==> config.mk <==
export PLATFORM = ihp-sg13g2
export DESIGN_NAME = countdown_timer
export DESIGN_NICKNAME = d
export VERILOG_FILES = /design/src/rtl/countdown_timer.sv
export SDC_FILE = /design/constraint.sdc
export NUM_CORES = 1
export LEC_CHECK = 0
export BUFFER_PORTS_ARGS = -buffer_cell sg13g2_buf_2
export CELL_PAD_IN_SITES_DETAIL_PLACEMENT = 1
export CELL_PAD_IN_SITES_GLOBAL_PLACEMENT = 2
export CORE_ASPECT_RATIO = 1.4
export CORE_MARGIN = 24
export CORE_UTILIZATION = 40
export CTS_CLUSTER_DIAMETER = 60
export DETAILED_ROUTE_END_ITERATION = 8
export HOLD_SLACK_MARGIN = 0.03
export PLACE_DENSITY_LB_ADDON = 0.1
export SYNTH_ARGS = -nofsm -noshare
export SYNTH_HDL_FRONTEND = slang
export SYNTH_SLANG_ARGS = --single-unit
==> constraint.sdc <==
create_clock -name clk -period 3.7 [get_ports clk]
set_clock_uncertainty 0.15 [all_clocks]
set_input_delay 0.74 -clock clk [delete_from_list [all_inputs] [get_ports clk]]
set_output_delay 0.74 -clock clk [all_outputs]
set_load 0.01 [all_outputs]
==> src/rtl/countdown_timer.sv <==
// rtl/countdown_timer.sv - loadable down-counter with valid/ready load and one-cycle done pulse
module countdown_timer #(
  parameter int N = 32
) (
  input  logic         clk,
  input  logic         rst,
  input  logic         load_valid,
  output logic         load_ready,
  input  logic [N-1:0] load_value,
  input  logic         auto_reload,
  input  logic         pause,
  input  logic         abort,
  output logic [N-1:0] count,
  output logic         busy,
  output logic         done
);

  typedef enum logic [1:0] {
    IDLE = 2'd0,
    RUN  = 2'd1,
    DONE = 2'd2
  } state_t;

  localparam logic [N-1:0] ONE = {{(N-1){1'b0}}, 1'b1};

  state_t         state;
  logic [N-1:0]   reload_reg;
  logic           auto_reg;

  assign load_ready = (state != RUN);
  assign busy       = (state == RUN);
  assign done       = (state == DONE);

  always_ff @(posedge clk) begin
    if (!rst) begin
      state      <= IDLE;
      count      <= '0;
      reload_reg <= '0;
      auto_reg   <= 1'b0;
    end else if (abort) begin
      // abort also clears auto_reg so a pending reload from DONE is dropped
      state    <= IDLE;
      count    <= '0;
      auto_reg <= 1'b0;
    end else if (load_valid && state != RUN) begin
      reload_reg <= load_value;
      auto_reg   <= auto_reload;
      count      <= load_value;
      state      <= (load_value != '0) ? RUN : DONE;
    end else begin
      case (state)
        RUN: begin
          if (!pause) begin
            if (count > ONE) begin
              count <= count - ONE;
            end else begin
              count <= '0;
              state <= DONE;
            end
          end
        end
        DONE: begin
          if (auto_reg && reload_reg != '0) begin
            count <= reload_reg;
            state <= RUN;
          end else begin
            state <= IDLE;
          end
        end
        default: begin
          state <= IDLE;
        end
      endcase
    end
  end

endmodule

After elaboration in Yosys (flattened, before gate mapping)
Index checks and enable logic that the tools add are counted.
W data, S select, Z words.
Storage, ports and cells
  word-level logic and storage cells: 34
  bits in registers: 67
  output and inout bits: 35
  input port bits: 38
Operators by class
  reductions and logical operators: 9
  $lt $le $gt $ge: 1
  multiplexer cells: 11
  add/sub/neg operators: 1
  bitwise operators: 2
  equality and inequality tests: 6
Operators by type and width (count)
  $mux W32: 4
  $pmux W32 S2: 1
  $reduce_bool A32 Y1: 2
  $gt A32 B1 Y1 const B: 1
  $sub A32 B1 Y32 const B: 1
  $mux W2: 4
  $pmux W2 S2: 1
  $reduce_and A2 Y1: 2
  $ne A3 B1 Y1 const B: 1
  $ne A3 B2 Y1 const B: 1
  $ne A3 B3 Y1 const B: 1
  $reduce_and A3 Y1: 1
  $reduce_bool A3 Y1: 1
  $eq A2 B1 Y1 const B: 1
  $eq A2 B2 Y1 const B: 1
  $logic_and A1 B1 Y1: 2
  $ne A2 B1 Y1 const B: 1
  $not A1 Y1: 2
  $reduce_or A2 Y1: 1
  $mux W1: 1

Logic depth before layout (Yosys ltp)
Gate-level depths: netlist of the first run.
  depth after elaboration: 5
  depth in mapped cells: 10
  mapped depth without buffers: 7

Worst setup path after synthesis of the first run
No wires, ideal clock.
  path kind: input port to flip-flop
  start point: input port load_valid
  end point: register count[24]
  slack: 1.739 ns
  path buffers: 3
  stages: 9
  required time: 3.426 ns
  library setup time: 0.124 ns
  data arrival time: 1.687 ns
  path through: buf_1 nand2b_1 a21oi_1 buf_1 nand4_1 buf_1 a221oi_1 o21ai_1 a21oi_1
Between the ends
  cells in the longest elaborated chain, start to end: 3
  elaborated cells on any way between the ends: 6
  those cells by class: eq/ne (2); mux (1); reduce/logical (3)
Ends and longest elaborated chain
  start: declaration: line 7  | input logic load_valid,
  $logic_and A1 B1 Y1 (*): line 45  | end else if (load_valid && state != RUN) begin
  $ne A3 B1 Y1 (no source line) (tied with other cells)
  $reduce_and A3 Y1 (no source line)
  end signal: assignment: line 48  | count <= load_value;
  end signal: assignment: line 55  | count <= count - ONE;
  end signal: assignment: line 64  | count <= reload_reg;
  end: declaration: line 13  | output logic [N-1:0] count,
Every way passes the cells marked *; elsewhere a longest branch is shown, timed or not.
A chain may end at the register's enable or synchronous reset.

Worst setup path after layout of the first run
  start point: register count[2]
  end point: register count[6]
Between the ends
  cells in the longest elaborated chain, start to end: 5
  elaborated cells on any way between the ends: 6
  those cells by class: add/sub (1); order compare (1); mux (4)
Ends and longest elaborated chain
  $sub A32 B1 Y32 or $gt A32 B1 Y1 (tied branches): line 55, 54
  $mux W32 (*): line 54  | if (count > ONE) begin
  $mux W32 (*): line 53  | if (!pause) begin
  $pmux W32 S2 (*): line 51  | case (state)
  $mux W32 (*): line 45
Every way passes the cells marked *; elsewhere a longest branch is shown, timed or not. The select of a mux whose other input is x is not followed.

==> summary.md, run 1 <==
| Metric | Value |
|---|---|
| Logic pwr share | 17.4% |
| Max Freq | 459.5 MHz |
| Drc violations | 0 |
| P&R area growth vs syn | 23.76% |
| Tap cells | 0 |
| Post-DR wirelength/cell | 31.11 microns |
| Clock tree buffer depth | 2 |
| Final wirelength | 21,840 microns |
| Die area | 0.03598 sq mm |
| Detailed placer's ending HPWL | 17,340 microns |
| Internal power | 0.001843 W |
| Post-CTS setup repair buffer count | 0 |
| Cell area after synthesis | 0.007972 sq mm |
| Gpl congestion | 0.5123 |
| Port Buffers | 72 |
| Post_cts resized | 0 |
| Synth Register Bits | 67 |
| NumNets Final | 729 |
| Compound-Gate Fraction of Synth Area | 19.45% |
| GR Overflow Total | 0 |
| Fin cells | 702 |
| Most frequent CP cell | buf_1 |
| CTS Buf Count | 17 |
| Slowest Stage Delay on Critical Path | 0.37 ns |
| Largest net degree at the start of global routing | 17 |
| Total Routing Usage GR | 8.357% |
| Sum Neg Setup Slack | 0 ns |
| Metal3 wire len | 9815 microns |
| Vias per cell | 6.380 |
| Max-slew violations | 0 |
| Die H | 215.0 microns |
| Final cycle utilization of the critical path | 58.82% |
| TritonCTS clock tree | done |
| Critical path required time | 3.72 ns |
| Syn_area_per_cell | 14.93 sq um |
| DP Cell Count | 672 |
| Metal2 WL | 11,240 microns |
| CP cell instances | nor4_2 -> and4_1 -> nand3_1 -> buf_1 -> buf_1 -> and3_1 -> o21ai_1 -> a21oi_1 |
| Unrepaired setup endpoints after global routing | no |
| CTS H-tree lvls | 4 |
| Final Hold Viols | 0 |
| Root buffer cell | buf_8 |
| Ant diodes | 0 |
| Worst VDD drop | 0.002175 V |
| Worst Hold Class | reg2reg |
| Reg power frac | 43.7% |
| Mux share of post-synthesis cell area | 6.145% |
| Clock Latency Late Sink | 0.31 ns |
| Most common cell after layout, fill and taps aside | buf_2 |
| Simple-gate share of the synthesized area | 26.74% |
| Initial cell density of the core | 41.20% |
| Filler Cell Count | 1,384 |
| Setup violators final | 0 |
| Post-CTS Hold Buffers | 0 |
| Place WS | 1.262 ns |
| Via count | 4,479 |
| Max-fanout violation count | 1 |
| Failing checks | fanout limit |
| I/O pins | 73 |
| Critical Path Start Type | flip-flop |
| Final worst setup slack | 1.524 ns |
| Clk sink count | 67 |
| Worst Setup End Kind | flip-flop |
| Net Sw Frac | 23.54% |
| Combinational family with the most area after synthesis | simple AND/OR/NAND/NOR gates |
| Switching power | 0.0005676 W |
| Yosys cell types | 34 |
| CP max stage cell | nand3_1 |
| Core region area | 0.01935 sq mm |
| Die X-Extent | 167.3 microns |
| Max-cap violations | 0 |
| Metal4 WL | 739 microns |
| CP Max Fanout | 8 |
| Vias in the first global route | 4,745 |
| Relative slew slack | 78.74% |
| Rows | 43 |
| Clock Pin Slew Worst Setup and Hold Paths | 0.03 ns |
| Antenna Nets Post-Route | 0 |
| Clk pwr share | 38.9% |
| Drt initial violations | 285 |
| Commonest cells after routing, fill and taps aside | 72 x buf_2, 67 x dfrbpq_1, 67 x tiehi |
| Syn. warnings | 1 |
| DRT Pass-1 Iters | 4 |
| Xor and xnor area share after synthesis | 0.1821% |
| Arr. time, crit path | 2.20 ns |
| Sequential fraction of the synthesis area | 41.17% |
| Min cycle time layout | 2.176 ns |
| Share of cells above drive strength 1 | 13.96% |
| Initial antenna violation count | 0 |
| PwrDens | 244.4 mW/mm^2 |
| Status | finished, violations left |
| Cells after synthesis | 534 |
| Leakage | 573.3 nW |
| Worst-margin pin slew | 0.5330 ns |
| Kind of critical path | reg2reg |
| First-pass GRT wire length | 33,610 microns |
| FF-to-FF setup slack | 1.52 ns |
==> cells in the mapped netlist (all sizes together) <==
library cell,instances,share of area (%)
dfrbpq,67,41
o21ai,60,6.8
buf,46,4.9
and2,43,4.9
nand2,41,3.8
a21oi,31,3.5
mux2,27,6.1
a22oi,24,3.3
nor2,23,2.1
nor4,23,3.4
inv,19,1.3
nor3,19,2.5
a221oi,18,3.3
a21o,16,2.5
nand3,15,1.7
nand4,15,2.0
nor2b,10,1.2
or2,8,0.91
nand2b,7,0.80
and3,6,0.96
nand3b,6,0.96
and4,4,0.73
or4,3,0.55
or3,1,0.16
tiehi,1,0.091
xor2,1,0.18
==> path summary, 6_finish.rpt <==
kind,end,from,cells past startpoint
setup reg to reg,count[6],count[2],8
hold reg to reg,auto_reg,auto_reg,2
hold / removal,auto_reg,auto_reg,2
setup / recovery,count[6],count[2],8
==> cell type report <==
type	count	area [sq um]	area share [%]
multi-input cells	401	4188	42.44
flip-flops and latches	67	3282	33.27
repair buffers	118	987.0	10.00
clock buffers	17	749.3	7.595
tie cells	67	486.3	4.928
inverters	19	103.4	1.048
clock inverters	13	70.76	0.7172
==> worst max-delay path, delay by kind of cell (launching register included) <==
| kind | cells | cell delay, ns |
|---|---|---|
| AOI/OAI and AO/OA | 2 | 0.15 |
| buffers and inverters | 2 | 0.40 |
| DFF | 1 | 0.22 |
| and+or+nand+nor | 4 | 1.12 |
==> cell families after synthesis <==
logic type                Yosys count
AOI/OAI and AO/OA                 149
and+or+nand+nor                   224
xor gates and xnor gates            1
other                               1
buffers and inverters              65
muxes                              27
DFF                                67
==> routing by layer <==
layer   part of all wire (%)  global-route usage, %  up-vias
Metal1                     -                      -     2258
Metal2                    51                  21.30     2123
Metal3                    45                  13.11       95
Metal4                   3.4                      0        3
Metal5                  0.21                      0        -
==> power by group through the flow <==
stage / Combinational, W / Sequential (W) / Clock, W
global route: 0.000465 / 0.00106 / 0.000991
CTS: 0.000416 / 0.00105 / 0.000954
detailed placement: 0.000412 / 0.00106 / 0
floorplan: 0.000295 / 0.00106 / 0
global placement: 0.000405 / 0.00106 / 0
finish: 0.000419 / 0.00105 / 0.000939
==> per-stage QoR <==
| stage | utilization (%) | hold slack, ns | cell area [sq um] | power, W |
|---|---|---|---|---|
| finish | 50.99 | 0.1703 | 9867 | 0.002411 |
| global route | 50.99 | 0.1851 | 9867 | 0.002513 |
| CTS | 50.99 | 0.1718 | 9867 | 0.002424 |
| detailed placement | 46.76 | 0.1633 | 9047 | 0.001474 |
| global placement | 46.76 | 0.1618 | 9047 | 0.001466 |
| floorplan | - | 0.1356 | 8451 | 0.001351 |
Power figures use the tool's default switching activity.
==> inputs of run 2 (changes only) <==
--- a/config.mk
+++ b/config.mk
@@ -10,7 +10,7 @@
 export CELL_PAD_IN_SITES_GLOBAL_PLACEMENT = 2
 export CORE_ASPECT_RATIO = 1.4
 export CORE_MARGIN = 24
-export CORE_UTILIZATION = 40
+export CORE_UTILIZATION = 34
 export CTS_CLUSTER_DIAMETER = 60
 export DETAILED_ROUTE_END_ITERATION = 8
 export HOLD_SLACK_MARGIN = 0.03
==> constraint.sdc (replaced) <==
create_clock -name clk -period 2 [get_ports clk]
set_clock_uncertainty 0.15 [all_clocks]
set_input_delay 0.4 -clock clk [delete_from_list [all_inputs] [get_ports clk]]
set_output_delay 0.4 -clock clk [all_outputs]
set_load 0.01 [all_outputs]
==> run 2 against run 1 <==
Effect of this change:
- the flow still finishes with violations (fanout limit)
- clock-buffer cell count did not move
- cell count increased by 3.6%
- utilization decreased by 7.0 points
- register-to-register slack got worse by 1.4 ns
- power is 87% higher
- setup slack worse by 1.4 ns
- non-clock buffer count increased by 25
- flip-flop and latch count stayed put
- maximum frequency rose by 19%
- wire length is 5.3% higher
- global-route usage shrank 0.51 points
- sequential share of layout area decreased by 0.76 points
==> summary.md, run 2 (synthesized netlist as in run 1, its figures left out) <==
| Metric | Value |
|---|---|
| Arr. time, crit path | 1.85 ns |
| Detailed placer's ending HPWL | 18,370 microns |
| Failing checks | fanout limit |
| Vias in the first global route | 4,919 |
| CTS H-tree lvls | 4 |
| Clock Latency Late Sink | 0.31 ns |
| Final Hold Viols | 0 |
| Antenna Nets Post-Route | 0 |
| CP Max Fanout | 8 |
| Final wirelength | 23,000 microns |
| Rows | 47 |
| Max Freq | 544.6 MHz |
| CP cell instances | nor4_1 -> nand4_1 -> nor3_1 -> or2_2 -> buf_1 -> o21ai_1 -> a21oi_1 |
| Port Buffers | 72 |
| Kind of critical path | reg2reg |
| Tap cells | 0 |
| CTS Buf Count | 17 |
| Hold_ws | 0.1150 ns |
| DRT Pass-1 Iters | 4 |
| CP delay by family, top | simple AND/OR/NAND/NOR gates |
| Vias per cell | 6.297 |
| Hold depth | 3 |
| Final cycle utilization of the critical path | 91.81% |
| Min cycle time layout | 1.836 ns |
| FF-to-FF setup slack | 0.16 ns |
| Max-fanout violation count | 1 |
| DP Cell Count | 697 |
| First-pass GRT wire length | 34,970 microns |
| Sum Neg Setup Slack | 0 ns |
| Drt initial violations | 251 |
| Min-Delay Endpoint | auto_reg |
| Relative slew slack | 82.89% |
| Placed cell area | 0.009268 sq mm |
| Critical path required time | 2.02 ns |
| Clk sink count | 67 |
| Post-route cell area | 0.01010 sq mm |
| Worst Hold Class | in2reg |
| Worst VDD drop | 0.007598 V |
| Clock tree buffer depth | 2 |
| Setup violators final | 0 |
| Leakage | 785.8 nW |
| Filler Cell Count | 1,652 |
| Initial antenna violation count | 0 |
| Initial cell density of the core | 34.75% |
| Post-DR wirelength/cell | 31.64 microns |
| PwrDens | 446.6 mW/mm^2 |
| Drc violations | 0 |
| Core region area | 0.02294 sq mm |
| Total Routing Usage GR | 7.851% |
| Root buffer cell | buf_8 |
| Worst path buffer plus inverter count | 1 |
| Gpl congestion | 0.5069 |
| GR Overflow Total | 0 |
| Ant diodes | 0 |
| Commonest cells after routing, fill and taps aside | 81 x buf_2, 67 x dfrbpq_1, 67 x tiehi |
| TritonCTS clock tree | done |
| Post-CTS Hold Buffers | 0 |
| Reg-to-reg startpoint | reload_reg[0] |
| RR Endpoint | count[18] |
| Unrepaired setup endpoints after global routing | no |
| P&R area growth vs syn | 26.65% |
| Max-slew violations | 0 |
| Worst hold path startpoint | auto_reload |
| Clock Pin Slew Worst Setup and Hold Paths | 0.03 ns |
| Via count | 4,578 |
| Die H | 229.2 microns |
| Status | finished, violations left |
| I/O pins | 73 |
| Worst-margin pin slew | 0.4289 ns |
| Worst Setup End Kind | flip-flop |
| Share of cells above drive strength 1 | 15.27% |
| Max-cap violations | 0 |
| Most common cell after layout, fill and taps aside | buf_2 |
| Die area | 0.04066 sq mm |
| Critical Path Start Type | flip-flop |
| Worst R2R Path Depth | 7 |
| CP max stage cell | nand4_1 |
| Fin cells | 727 |
| NumNets Final | 754 |
| Die X-Extent | 177.4 microns |
| Largest net degree at the start of global routing | 17 |
| Slowest Stage Delay on Critical Path | 0.27 ns |
-- run 2: cell count changes in the layout (fill, tap and decap cells not counted), sizes merged --
cell / change
buf: +25
-- run 2: cell type report --
| type | count | area, sq um | share of cell area, % |
|---|---|---|---|
| Multi-Input combinational cell | 401 | 4197 | 41.56 |
| Sequential cell | 67 | 3282 | 32.51 |
| Tie cell | 67 | 486.3 | 4.816 |
| Clock buffer | 17 | 749.3 | 7.421 |
| Clock inverter | 13 | 70.76 | 0.7008 |
| Timing Repair Buffer | 143 | 1208 | 11.97 |
| Inverter | 19 | 103.4 | 1.024 |
-- run 2: worst min-delay path: cells and delay by family --
kind | cells | cell delay [ns]
buffers and inverters | 1 | 0.06
and+or+nand+nor | 1 | 0.03
AOI/OAI and AO/OA | 1 | 0.05
-- run 2: worst max path at each step --
stage,endpoint,slack (ns),cells past startpoint,startpoint
2_1_floorplan,count[24],0.38,9,load_valid
4_1_cts,count[3],0.08,9,count[24]
3_5_place_dp,count[6],0.1,9,count[24]
3_3_place_gp,count[3],0.12,9,count[24]
5_1_grt,count[3],0.006,8,count[18]
6_report,count[18],0.16,7,reload_reg[0]
-- run 2: through the flow --
stage               power, W  utilization (%)  setup WS, ns
finish              0.004510            44.02        0.1638
global route        0.004708            44.02      0.006283
CTS                 0.004536            43.98       0.07807
detailed placement  0.002771            40.40       0.09850
global placement    0.002768            40.40        0.1232
floorplan           0.002499                -        0.3795
-- run 2: report_power, final --
part	switching [W]	internal [W]
clock	0.000526	0.00122
combinational	0.000500	0.000322
sequential	0.0000438	0.00190
-- run 2: timing repair --
action,in CTS,in global routing
setup buffers,0,0
setup endpoints to repair,0,7
hold endpoints to repair,0,0
resized for setup,0,2
-- run 2: per-layer routing --
| metal | global-route usage [%] | vias up | wire length (microns) |
|---|---|---|---|
| Metal5 | 0 | - | 11 |
| Metal4 | 0.03352 | 2 | 437 |
| Metal3 | 12.57 | 70 | 10430 |
| Metal2 | 19.56 | 2193 | 12120 |
| Metal1 | - | 2313 | - |
==> inputs of run 3 (changes only) <==
--- a/config.mk
+++ b/config.mk
@@ -5,12 +5,13 @@
 export SDC_FILE = /design/constraint.sdc
 export NUM_CORES = 1
 export LEC_CHECK = 0
+export ABC_AREA = 1
 export BUFFER_PORTS_ARGS = -buffer_cell sg13g2_buf_2
 export CELL_PAD_IN_SITES_DETAIL_PLACEMENT = 1
 export CELL_PAD_IN_SITES_GLOBAL_PLACEMENT = 2
 export CORE_ASPECT_RATIO = 1.4
 export CORE_MARGIN = 24
-export CORE_UTILIZATION = 34
+export CORE_UTILIZATION = 32
 export CTS_CLUSTER_DIAMETER = 60
 export DETAILED_ROUTE_END_ITERATION = 8
 export HOLD_SLACK_MARGIN = 0.03
==> constraint.sdc (replaced) <==
create_clock -name clk -period 1.6 [get_ports clk]
set_clock_uncertainty 0.15 [all_clocks]
set_input_delay 0.32 -clock clk [delete_from_list [all_inputs] [get_ports clk]]
set_output_delay 0.32 -clock clk [all_outputs]
set_load 0.01 [all_outputs]
==> run 3 against run 2 <==
Effect of this change:
- the run still ends with fanout limit unresolved
- area after synthesis decreased by 3.9%
- wire length decreased by 11%
- critical path depth increased by 3
- maximum frequency increased by 24%
- global-route usage decreased by 1.0 points
- setup slack got worse by 0.045 ns
- cell area decreased by 1.4%
- largest power group unchanged
==> summary.md, run 3 <==
| Metric | Value |
|---|---|
| CP Max Fanout | 6 |
| Metal4 WL | 122 microns |
| P&R area growth vs syn | 29.91% |
| Vias per cell | 5.427 |
| Tap cells | 0 |
| Relative slew slack | 90.57% |
| Drt initial violations | 185 |
| Kind of critical path | reg2reg |
| Syn. warnings | 1 |
| Via count | 4,271 |
| Worst Hold Class | in2reg |
| TritonCTS clock tree | done |
| Total Routing Usage GR | 6.832% |
| Logic pwr share | 14.4% |
| I/O pins | 73 |
| CTS H-tree lvls | 4 |
| Status | finished, violations left |
| Most common cell in the synthesized netlist | nor2_1 |
| Reg power frac | 45.3% |
| Yosys cell types | 32 |
| Largest net degree at the start of global routing | 17 |
| Overall power | 0.005393 W |
| First-pass GRT wire length | 31,650 microns |
| Metal2 WL | 10,840 microns |
| Commonest cells after routing, fill and taps aside | 84 x nor2_1, 82 x buf_2, 78 x nand2_1 |
| Detailed placer's ending HPWL | 16,890 microns |
| Root buffer cell | buf_8 |
| Final wirelength | 20,550 microns |
| Post-DR wirelength/cell | 26.11 microns |
| Sum Neg Setup Slack | 0 ns |
| Clock Latency Late Sink | 0.30 ns |
| Min cycle time layout | 1.481 ns |
| Reg-to-reg startpoint | count[1] |
| Metal3 wire len | 9581 microns |
| Crit. Startpoint | count[1] |
| Max Freq | 675.2 MHz |
| Synth Register Bits | 67 |
| Share of cells above drive strength 1 | 17.53% |
| Arr. time, crit path | 1.51 ns |
| Clock tree buffer depth | 2 |
| Setup violators final | 0 |
| Max-slew violations | 0 |
| DRT Pass-1 Iters | 4 |
| Syn_area_per_cell | 13.47 sq um |
| GR Overflow Total | 0 |
| Post-CTS Hold Buffers | 0 |
| Sequential fraction of the synthesis area | 42.84% |
| Antenna Nets Post-Route | 0 |
| Unrepaired setup endpoints after global routing | no |
| CTS Buf Count | 17 |
| Core region area | 0.02320 sq mm |
| Die X-Extent | 178.8 microns |
| Leakage | 796.3 nW |
| PwrDens | 541.8 mW/mm^2 |
| Drc violations | 0 |
| Synth top area share | 42.84% |
| Ant diodes | 0 |
| Top cells by count, synth | 86 x nor2_1, 78 x nand2_1, 74 x o21ai_1, 67 x dfrbpq_1, 65 x a21oi_1 |
| Net Sw Frac | 21.81% |
| Final Hold Viols | 0 |
| Post-synth top area cell | dfrbpq_1 |
| Cells after synthesis | 569 |
| Cell area after synthesis | 0.007662 sq mm |
| Worst Setup End Kind | flip-flop |
| Most common cell after layout, fill and taps aside | nor2_1 |
| Initial cell density of the core | 33.03% |
| Failing checks | fanout limit |
| Max-fanout violation count | 1 |
| Clk sink count | 67 |
| Critical Path Start Type | flip-flop |
| Switching power | 0.001176 W |
| Die H | 231.1 microns |
| Rows | 47 |
| Initial antenna violation count | 0 |
| Clock Pin Slew Worst Setup and Hold Paths | 0.03 ns |
| Worst-margin pin slew | 0.2364 ns |
| Max-cap violations | 0 |
| Internal power | 0.004216 W |
| Vias in the first global route | 4,647 |
| Clk pwr share | 40.2% |
| Gpl congestion | 0.5218 |
| NumNets Final | 814 |
| Dominant synthesized flop cell | dfrbpq_1 |
| Critical path required time | 1.63 ns |
| Worst VDD drop | 0.009926 V |
| Top area cells in the synthesized netlist | dfrbpq_1 43%, o21ai_1 8.8%, nor2_1 8.1% |
| Worst hold path startpoint | auto_reload |
| Die area | 0.04131 sq mm |
| Final cycle utilization of the critical path | 92.56% |
| Port Buffers | 72 |
==> run 3: area by class of cell <==
cell class | instances | area (sq um)
Clock buffer | 17 | 749.3
Multi-Input combinational cell | 410 | 3638
Timing Repair Buffer | 152 | 1354
Inverter | 61 | 372.0
Tie cell | 67 | 486.3
Clock inverter | 13 | 70.76
Sequential cell | 67 | 3284
Fill cell | 1765 | 13240
==> run 3: cell families (layout without fill, tap and decap cells) <==
group | after synthesis | in the layout | share of synthesized area (%)
AO/OA/AOI/OAI | 169 | 169 | 20.95
XOR/XNOR | 10 | 10 | 1.895
buffers and inverters | 91 | 243 | 9.686
flip-flops | 67 | 67 | 42.84
other | 1 | 67 | 0.09473
AND/OR/NAND/NOR | 231 | 231 | 24.54
==> run 3: through the flow <==
step | instances | instance area, sq um | hold slack, ns | setup WS [ns] | utilization, %
2_1_floorplan | 635 | 8141 | 0.1193 | 0.2953 | -
3_3_place_gp | 755 | 9101 | 0.1337 | 0.08526 | 39.24
6_report | 787 | 9954 | 0.08116 | 0.1190 | 42.91
3_5_place_dp | 755 | 9101 | 0.1428 | 0.06960 | 39.24
5_1_grt | 787 | 9954 | 0.07705 | 0.004147 | 42.91
4_1_cts | 785 | 9921 | 0.06455 | 0.05767 | 42.77
==> run 3: metal layers <==
layer	global-route usage (%)	part of all wire (%)
Metal5	0	0.019
Metal4	0	0.59
Metal2	16.18	53
Metal3	11.54	47
==> run 3: worst paths after layout <==
kind | to | slack (ns) | depth (start not counted)
setup reg to reg | count[10] | 0.12 | 10
hold reg to reg | auto_reg | 0.14 | 2
setup / recovery | count[10] | 0.12 | 10
hold / removal | auto_reg | 0.08 | 3
==> run 3: critical path, stage by stage, from the launching register on <==
cell,delay (ns)
dfrbpq_1,0.24
nor3_2,0.13
nand3_1,0.10
buf_4,0.11
buf_1,0.11
nor2_2,0.08
inv_1,0.05
nor2_1,0.10
xor2_1,0.15
a21oi_1,0.09
nor2_1,0.06
==> run 3: timing repair <==
item / CTS / global route
setup endpoints to repair: 0 / 24
gates resized for setup: 0 / 4
setup buffers: 0 / 2
==> run 3: power by group through the flow <==
stage	clock network, W	registers (W)	logic, W
after global placement	0	0.00246	0.000763
final	0.00217	0.00245	0.000779
after detailed placement	0	0.00246	0.000774
after floorplan	0	0.00247	0.000496
after global routing	0.00229	0.00245	0.000883
after CTS	0.00222	0.00245	0.000779
